**src/rtl/xor_descr_pkg.sv**
```systemverilog
// rtl/xor_descr_pkg.sv - shared constants, types and reference scrambler for the PRBS7 descrambler
//
// Contents:
//   BYTE_W, HIST_W, TAP_A, TAP_B, CNT_W  - datapath and history geometry
//   descr_state_t                         - FILL / LOCKED lock state
//   scr_res_t                             - scrambled byte plus the scrambler history after it
//   golden_scramble_byte(d, hist)         - transmit-side x^7 + x^6 + 1 scrambler, MSB first
package xor_descr_pkg;

    localparam int BYTE_W = 8;
    localparam int HIST_W = 7;
    localparam int TAP_A  = 5;
    localparam int TAP_B  = 6;
    localparam int CNT_W  = 4;

    typedef enum logic {
        FILL   = 1'b0,
        LOCKED = 1'b1
    } descr_state_t;

    typedef struct packed {
        logic [HIST_W-1:0] hist;
        logic [BYTE_W-1:0] data;
    } scr_res_t;

    // Self-synchronising scrambler: the history holds transmitted
    // (scrambled) bits, which is what lets the receiver recover
    // without any seed exchange.
    function automatic scr_res_t golden_scramble_byte(input logic [BYTE_W-1:0] d,
                                                      input logic [HIST_W-1:0] hist);
        scr_res_t          r;
        logic [HIST_W-1:0] h;
        logic              s;
        h = hist;
        r = '0;
        for (int i = BYTE_W - 1; i >= 0; i--) begin
            s         = d[i] ^ h[TAP_A] ^ h[TAP_B];
            r.data[i] = s;
            h         = {h[HIST_W-2:0], s};
        end
        r.hist = h;
        return r;
    endfunction

endpackage

```
**src/rtl/xor_descrambler_if.sv**
```systemverilog
// rtl/xor_descrambler_if.sv - byte stream handshake bundle (data/valid/ready)
//
// Signals:
//   data   - 8-bit byte, bit 7 first in time
//   valid  - producer has a byte
//   ready  - consumer takes the byte when valid && ready
// Modports:
//   master - drives data/valid, observes ready
//   slave  - observes data/valid, drives ready
interface xor_descrambler_if;
    import xor_descr_pkg::*;

    logic [BYTE_W-1:0] data;
    logic              valid;
    logic              ready;

    modport master (output data, output valid, input ready);
    modport slave  (input data, input valid, output ready);

endinterface

```
**src/rtl/xor_descr_byte.sv**
```systemverilog
// rtl/xor_descr_byte.sv - combinational 8-bit PRBS7 descrambler step
//
// Ports:
//   in_byte   in   scrambled byte, bit 7 first in time
//   hist      in   history before this byte (most recent bit in hist[0])
//   out_byte  out  descrambled byte
//   hist_next out  history after shifting in all eight received bits
module xor_descr_byte
    import xor_descr_pkg::*;
(
    input  logic [BYTE_W-1:0] in_byte,
    input  logic [HIST_W-1:0] hist,
    output logic [BYTE_W-1:0] out_byte,
    output logic [HIST_W-1:0] hist_next
);

    logic [HIST_W-1:0] h;

    // The history always takes the received bit, never the recovered one;
    // that is what makes the receiver self-synchronise to the transmitter.
    always_comb begin
        h        = hist;
        out_byte = '0;
        for (int i = BYTE_W - 1; i >= 0; i--) begin
            out_byte[i] = in_byte[i] ^ h[TAP_A] ^ h[TAP_B];
            h           = {h[HIST_W-2:0], in_byte[i]};
        end
        hist_next = h;
    end

endmodule

```
**src/rtl/xor_descrambler.sv**
```systemverilog
// rtl/xor_descrambler.sv - PRBS7 (x^7 + x^6 + 1) byte-stream descrambler with fill/lock FSM
//
// Optional build macro: XOR_DESCR_BYPASS_EN (adds the bypass input).
//
// Ports:
//   clk       in   rising-edge clock
//   rst       in   synchronous active-high reset
//   sync_clr  in   re-sync request: clears history, drops pending output, back to FILL
//   bypass    in   (XOR_DESCR_BYPASS_EN only) pass bytes through unchanged, emit during FILL too
//   s_if      slave  scrambled input stream from the deserialiser
//   m_if      master descrambled output stream to the byte consumer
//   locked    out  high while in LOCKED
//
// Parameters:
//   SYNC_BYTES  bytes discarded after reset/sync_clr while the history fills (1..15)
//   DATA_W      byte width, must be 8
module xor_descrambler
    import xor_descr_pkg::*;
#(
    parameter int SYNC_BYTES = 1,
    parameter int DATA_W     = 8
) (
    input  logic              clk,
    input  logic              rst,
    input  logic              sync_clr,
`ifdef XOR_DESCR_BYPASS_EN
    input  logic              bypass,
`endif
    xor_descrambler_if.slave  s_if,
    xor_descrambler_if.master m_if,
    output logic              locked
);

    if (DATA_W != BYTE_W) begin : g_bad_width
        $error("xor_descrambler: DATA_W must be 8");
    end
    if (SYNC_BYTES < 1 || SYNC_BYTES > 15) begin : g_bad_sync
        $error("xor_descrambler: SYNC_BYTES must be in 1..15");
    end

    localparam logic [CNT_W-1:0] SYNC_CNT = CNT_W'(SYNC_BYTES);

    descr_state_t      state_q, state_d;
    logic [CNT_W-1:0]  cnt_q, cnt_d;
    logic [CNT_W-1:0]  cnt_inc;
    logic [HIST_W-1:0] hist_q, hist_d;
    logic [HIST_W-1:0] hist_step;
    logic [BYTE_W-1:0] desc_byte;
    logic [BYTE_W-1:0] m_data_q, m_data_d;
    logic              m_valid_q, m_valid_d;
    logic              bypass_w;
    logic              in_fill;
    logic              accept;

`ifdef XOR_DESCR_BYPASS_EN
    assign bypass_w = bypass;
`else
    assign bypass_w = 1'b0;
`endif

    xor_descr_byte u_step (
        .in_byte   (s_if.data),
        .hist      (hist_q),
        .out_byte  (desc_byte),
        .hist_next (hist_step)
    );

    assign in_fill = (state_q == FILL);

    // In FILL nothing is emitted, so input never has to wait on the output
    // register. With bypass the fill bytes are emitted, so the normal
    // pop-through rule applies to keep m_data stable under backpressure.
    assign s_if.ready = !m_valid_q || m_if.ready || (in_fill && !bypass_w);
    assign accept     = s_if.valid && s_if.ready;

    // Saturating fill counter increment.
    assign cnt_inc = (cnt_q == SYNC_CNT) ? cnt_q : cnt_q + 1'b1;

    always_ff @(posedge clk) begin
        if (rst) begin
            state_q   <= FILL;
            cnt_q     <= '0;
            hist_q    <= '0;
            m_data_q  <= '0;
            m_valid_q <= 1'b0;
        end else begin
            state_q   <= state_d;
            cnt_q     <= cnt_d;
            hist_q    <= hist_d;
            m_data_q  <= m_data_d;
            m_valid_q <= m_valid_d;
        end
    end

    always_comb begin
        state_d   = state_q;
        cnt_d     = cnt_q;
        hist_d    = hist_q;
        m_data_d  = m_data_q;
        m_valid_d = m_valid_q;

        if (sync_clr) begin
            // Re-sync wins over a same-cycle transfer; that byte is acked and lost.
            state_d   = FILL;
            cnt_d     = '0;
            hist_d    = '0;
            m_valid_d = 1'b0;
        end else begin
            if (m_valid_q && m_if.ready) begin
                m_valid_d = 1'b0;
            end
            if (accept) begin
                hist_d = hist_step;
                if (in_fill) begin
                    cnt_d = cnt_inc;
                    if (cnt_inc == SYNC_CNT) begin
                        state_d = LOCKED;
                    end
                end
                // A same-cycle pop and accept simply overwrites the register.
                if (!in_fill || bypass_w) begin
                    m_data_d  = bypass_w ? s_if.data : desc_byte;
                    m_valid_d = 1'b1;
                end
            end
        end
    end

    assign m_if.data  = m_data_q;
    assign m_if.valid = m_valid_q;
    assign locked     = (state_q == LOCKED);

endmodule

```
**src/flat_wrapper.sv**
```systemverilog
// flat-port wrapper written by rule: the top's interface ports become plain ports
module xor_descrambler_flat import xor_descr_pkg::*;
#(
    parameter int SYNC_BYTES = 1,
    parameter int DATA_W     = 8
)
  (clk, rst, sync_clr, locked, s_if_data, s_if_valid, s_if_ready, m_if_data, m_if_valid, m_if_ready);
  xor_descrambler_if s_if_i ();
  xor_descrambler_if m_if_i ();
  input  logic clk;
  input  logic rst;
  input  logic sync_clr;
  output logic locked;
  input wire logic [$bits(s_if_i.data)-1:0] s_if_data;
  input wire logic [$bits(s_if_i.valid)-1:0] s_if_valid;
  output wire logic [$bits(s_if_i.ready)-1:0] s_if_ready;
  output wire logic [$bits(m_if_i.data)-1:0] m_if_data;
  output wire logic [$bits(m_if_i.valid)-1:0] m_if_valid;
  input wire logic [$bits(m_if_i.ready)-1:0] m_if_ready;
  assign s_if_i.data = s_if_data;
  assign s_if_i.valid = s_if_valid;
  assign s_if_ready = s_if_i.ready;
  assign m_if_data = m_if_i.data;
  assign m_if_valid = m_if_i.valid;
  assign m_if_i.ready = m_if_ready;
  xor_descrambler #(.SYNC_BYTES(SYNC_BYTES), .DATA_W(DATA_W)) u_core (.clk(clk), .rst(rst), .sync_clr(sync_clr), .s_if(s_if_i), .m_if(m_if_i), .locked(locked));
endmodule
```
**config.mk**
```make
export PLATFORM = ihp-sg13g2
export DESIGN_NAME = xor_descrambler_flat
export DESIGN_NICKNAME = d
export VERILOG_FILES = /design/src/rtl/xor_descr_pkg.sv /design/src/rtl/xor_descrambler_if.sv /design/src/rtl/xor_descr_byte.sv /design/src/rtl/xor_descrambler.sv /design/src/flat_wrapper.sv
export SDC_FILE = /design/constraint.sdc
export NUM_CORES = 1
export LEC_CHECK = 0
export BUFFER_PORTS_ARGS = -buffer_cell sg13g2_buf_2
export CORE_AREA = 25 25 119 122
export CTS_CLUSTER_DIAMETER = 150
export DETAILED_ROUTE_END_ITERATION = 8
export DIE_AREA = 0 0 144 147
export SYNTH_ARGS = -nofsm -noshare
export SYNTH_HDL_FRONTEND = slang
export SYNTH_HIERARCHICAL = 1
export SYNTH_SLANG_ARGS = --single-unit
```
**constraint.sdc**
```tcl
create_clock -name clk -period 2.8 [get_ports clk]
set_clock_uncertainty 0.15 [all_clocks]
set_input_delay 0.56 -clock clk [delete_from_list [all_inputs] [get_ports clk]]
set_output_delay 0.56 -clock clk [all_outputs]
set_load 0.05 [all_outputs]
```
==> run summary, run 1 <==
total CTS buffers: 5
max-fanout violation count: 0
Initial DRC Count: 26
Peak VDD IR: 1420 µV
GRT Total Usage: 0.02401
placed instance count: 162
Critical Setup Path Class: input pin to output pin
sequential fraction of the synthesis area: 0.4785
nets: 182
max-slew violation count: 0
Rows: 25
Final Hold Fails: 0
IO Port Bufs: 23
Leak: 394.2 nW
routability cong.: 0.4640
Synth area leader: dfrbpq_1
Commonest cells post-synth: dfrbpq_1, nor2b_1, xnor2_1, mux2_1, o21ai_1
arrival time at the worst endpoint: 970 ps
Fmax: 0.5953 GHz
max-slew headroom at the worst pin: 0.8508
vias in the first global route: 908
core area: 8800 µm²
Metal2 WL: 2036 µm
Worst Path Required: 2090 ps
critical path capture point type: output pin
Mapped Area: 2150 µm²
die area: 21170 µm²
Syn Area/Cell: 17.06 µm²
# Taps: 0
final wirelength: 3485 µm
CTS Buffer Depth: 2
initial antenna violation count: 0
IO Pins: 24
Skew-Pair Late Insertion Delay: 190 ps
most frequent cell after synthesis: dfrbpq_1
# DRC: 0
Top FF cell, synth: dfrbpq_1
Reg clk slew, reported paths: 40 ps
Pre-Repair DR Iteration Count: 3
share of cells above drive strength 1: 0.1824
Setup-failing EPs final: 0
clk sinks: 21
max-cap viol count: 0
Post-CTS Setup Repair Bufs: 0
Routed Antenna Nets: 0
synth top area cells: dfrbpq_1, xnor2_1, mux2_1
setup TNS: 0 ps
critical-path maximum fanout: 3
final setup margin: 1120 ps
synth warn: 5
Die X: 144 µm
R2R Setup Slk: 1650 ps
Final HPWL DP: 2932 µm
Metal4 routed WL: 3 µm
CP Launch Type: input pin
# diodes: 0
status: completed
GRT overflow: 0
Via density: 5.035
total number of vias: 856
post-cts resize count: 0
# H-tree levels: 2
fin crit period: 1680 ps
DP Area: 2433 µm²
FF+latch count, synth: 21
RSZ-0062 raised after global routing: false
final non-filler cell total: 170
Die Height: 147 µm
Root Buffer: buf_4
top cell type's share of synthesized area: 0.4785
Hold Buf Count CTS: 0
Place WS: 1106 ps
fin crit share: 0.5999
Design Area, Final: 2522 µm²
largest net degree at the start of global routing: 9
worst hold path type: flop to flop
Routed wire per std cell: 20.50 µm
P&R area growth vs syn: 17.30%
first-pass GRT wire length: 5608 µm
worst slew pin tran: 374.0 ps
Cells after Synth: 126
Initial Util: 0.2443
Metal3 WL: 1445 µm
Power Density: 239.3 nW/µm²
synth unique cells: 23
TritonCTS clock tree: built
-- layout by cell type, fill, tap and decap left out, drive strengths merged, types with 3 or more instances in the layout --
cell type	instances
tiehi	21
dfrbpq	21
o21ai	9
nor2b	18
nand2	9
nor2	6
nand4	8
a21oi	4
mux2	9
nor3	3
xnor2	16
buf	34
inv	5
-- layout make-up --
| cell class | count | area, µm² |
|---|---|---|
| sequential | 21 | 1029 |
| tie | 21 | 152.4 |
| timing repair buffer | 29 | 252.2 |
| inverter | 2 | 10.89 |
| fill | 624 | 6278 |
| clock inverter | 3 | 16.33 |
| clock buffer | 5 | 72.58 |
| multi-input combinational | 89 | 988.9 |
-- layer usage --
layer	part of all wire	up-vias	global-route usage
Metal5	0	-	0
Metal4	0.00086	0	0
Metal3	0.41	2	0.03550
Metal2	0.58	359	0.06418
Metal1	-	495	-
-- worst paths after layout --
path                                       start                to  depth (start not counted)
worst max-delay path                  m_if_ready        s_if_ready                          3
worst min-delay path            u_core/hist_q[6]  u_core/hist_q[6]                          2
worst max register to register     u_core/locked  u_core/hist_q[2]                          4
worst min register to register  u_core/hist_q[6]  u_core/hist_q[6]                          2
-- kinds of logic (layout without fill, tap and decap cells) --
| logic type | after synthesis | count (layout) | share of synthesized area |
|---|---|---|---|
| multiplexers | 9 | 9 | 0.07595 |
| flip-flops | 21 | 21 | 0.4785 |
| AND/OR/NAND/NOR | 51 | 51 | 0.2211 |
| buffers and inverters | 15 | 39 | 0.05823 |
| other | 1 | 21 | 0.003376 |
| XOR/XNOR | 16 | 16 | 0.1080 |
| AO/OA/AOI/OAI | 13 | 13 | 0.05485 |
-- registers in the layout, indices dropped and copies added (netlist names) --
| register | cells |
|---|---|
| u_core/m_if.valid | 1 |
| u_core/locked | 1 |
| u_core/m_if.data | 8 |
| u_core/hist_q | 7 |
| u_core/cnt_q | 4 |
-- per-stage QoR --
step,utilization,hold WS [ps],total power [W]
floorplan,-,130.0,0.0004610
global placement,0.2765,139.4,0.0004732
detailed placement,0.2765,142.6,0.0004738
CTS,0.2866,156.9,0.0006089
global route,0.2866,176.0,0.0006304
finish,0.2866,153.5,0.0006036
-- worst max-delay path, stage by stage --
cell      delay (ps)
buf_2             60
nand3b_1         160
buf_2            180
-- where the power goes --
part            total, W  internal [W]  switching [W]
combinational  0.0000521     0.0000249      0.0000272
clock           0.000135     0.0000689      0.0000659
sequential      0.000416      0.000413     0.00000331
total           0.000604      0.000507      0.0000964
Note: power is estimated with default switching activity, not from simulation.
==> run 2, diff against run 1 <==
Clock period 2.8 ns to 1.4 ns, I/O delays scaled along.
==> run 2 against run 1 <==
Flip-flop and latch count unchanged. Combinational power rose by 100%. Total power rose by 100%. Sequential power increased by 100%. Critical path depth shrank 1. Worst setup slack got worse by 990 ps. Critical endpoint unchanged. Highest routed layer unchanged.
==> run summary, run 2 (synthesis results as in run 1) <==
Metal2 WL: 2137 µm
Leak: 394.6 nW
final non-filler cell total: 173
Via density: 4.965
max-fanout violation count: 0
# DRC: 0
# H-tree levels: 2
worst r2r dst: u_core/hist_q[6]
share of cells above drive strength 1: 0.1850
P&R area growth vs syn: 18.40%
Pre-Repair DR Iteration Count: 4
most frequent cells in the layout: buf_2, dfrbpq_1, tiehi
Clk pwr share: 0.230
most common cell after layout, fill and taps aside: buf_2
delay-heaviest family, CP: flip-flops
Final Hold Fails: 0
CP Launch Type: flop
Metal4 routed WL: 38 µm
Fmax: 0.7855 GHz
worst hold path type: input pin to flop
post-cts resize count: 0
critical path depth: 2
Initial Util: 0.2443
Routed Antenna Nets: 0
Psw: 0.0002024 W
Die Height: 147 µm
Peak VDD IR: 1927 µV
worst path cell trace: nand3b_1 -> buf_2
hold depth: 3
core area: 8800 µm²
max reg flops: 8
total CTS buffers: 5
r2r startpoint: u_core/locked
arrival time at the worst endpoint: 840 ps
Power Density: 477.8 nW/µm²
IO Port Bufs: 23
Initial DRC Count: 48
initial antenna violation count: 0
clk sinks: 21
hold slack: 111.8 ps
max-slew headroom at the worst pin: 0.9206
CP Buf/Inv Count: 1
die area: 21170 µm²
first-pass GRT wire length: 5594 µm
# Taps: 0
status: completed
Die X: 144 µm
Skew-Pair Late Insertion Delay: 200 ps
vias in the first global route: 888
CP max stage cell: dfrbpq_1
R2R depth: 3
Metal3 WL: 1401 µm
setup TNS: 0 ps
Reg clk slew, reported paths: 50 ps
Final HPWL DP: 2942 µm
max-slew violation count: 0
routability cong.: 0.4595
Critical Setup Path Class: flop to output pin
Design Area, Final: 2546 µm²
Routed wire per std cell: 20.67 µm
fin crit period: 1273 ps
Setup-failing EPs final: 0
final wirelength: 3576 µm
largest net degree at the start of global routing: 9
R2R Setup Slk: 340 ps
combinational share of power: 0.086
Switching Share: 0.1664
GRT Total Usage: 0.02475
RSZ-0062 raised after global routing: false
max-cap viol count: 0
Post-CTS Setup Repair Bufs: 0
Flop pwr share: 0.684
CP max stage delay: 230 ps
fin crit share: 0.9094
total power: 0.001216 W
critical-path maximum fanout: 6
worst slew pin tran: 199.0 ps
total number of vias: 859
Rows: 25
GRT overflow: 0
CTS Buffer Depth: 2
Root Buffer: buf_4
TritonCTS clock tree: built
# diodes: 0
nets: 185
placed instance count: 165
DP Area: 2457 µm²
IO Pins: 24
Internal: 0.001014 W
critical path capture point type: output pin
Hold Buf Count CTS: 0
HP Start: s_if_data[0]
hold endpoint: u_core/hist_q[0]
Worst Path Required: 970 ps
==> run 2: cell types whose count changed in the layout (fill, tap and decap cells not counted), sizes merged <==
cell,previous run,this run
buf,34,37
==> run 2: worst reg2reg max path: cells and delay by family, from the launching register on <==
kind / cells / stage delay, ps
AO/OA/AOI/OAI: 1 / 120
flip-flops: 1 / 230
AND/OR/NAND/NOR: 2 / 430
==> run 2: metrics by stage <==
step                      worst slack [ps]    util
final                                126.9  0.2893
after global routing                 35.40  0.2893
after CTS                            96.24  0.2893
after detailed placement             198.4  0.2792
after global placement               214.5  0.2792
after floorplan                      198.5       -
==> run 2: layout make-up <==
class / count / area [µm²]
fillers: 620 / 6254
flip-flops and latches: 21 / 1029
multi-input cells: 89 / 988.9
repair buffers: 32 / 275.8
tie cells: 21 / 152.4
clock buffers: 5 / 72.58
clock inverters: 3 / 16.33
inverters: 2 / 10.89
==> run 2: worst max-delay path by stage <==
stage,startpoint,endpoint,slack [ps]
finish,u_core/locked,s_if_ready,130
global route,u_core/locked,s_if_ready,40
CTS,u_core/locked,s_if_ready,100
detailed placement,m_if_ready,s_if_ready,200
global placement,m_if_ready,s_if_ready,210
floorplan,u_core/locked,u_core/hist_q[0],200
==> run 2: power by group through the flow <==
stage,combinational [W],sequential (W),clock [W]
2_1_floorplan,0.0000720,0.000850,0
3_3_place_gp,0.000105,0.000842,0
3_5_place_dp,0.000105,0.000843,0
4_1_cts,0.000106,0.000832,0.000290
5_1_grt,0.000117,0.000832,0.000319
6_report,0.000105,0.000832,0.000280
==> run 2: per-layer routing <==
metal,track usage,vias up,share of wire
Metal1,-,503,-
Metal2,0.06917,341,0.60
Metal3,0.03436,15,0.39
Metal4,0,0,0.011
Metal5,0,-,0
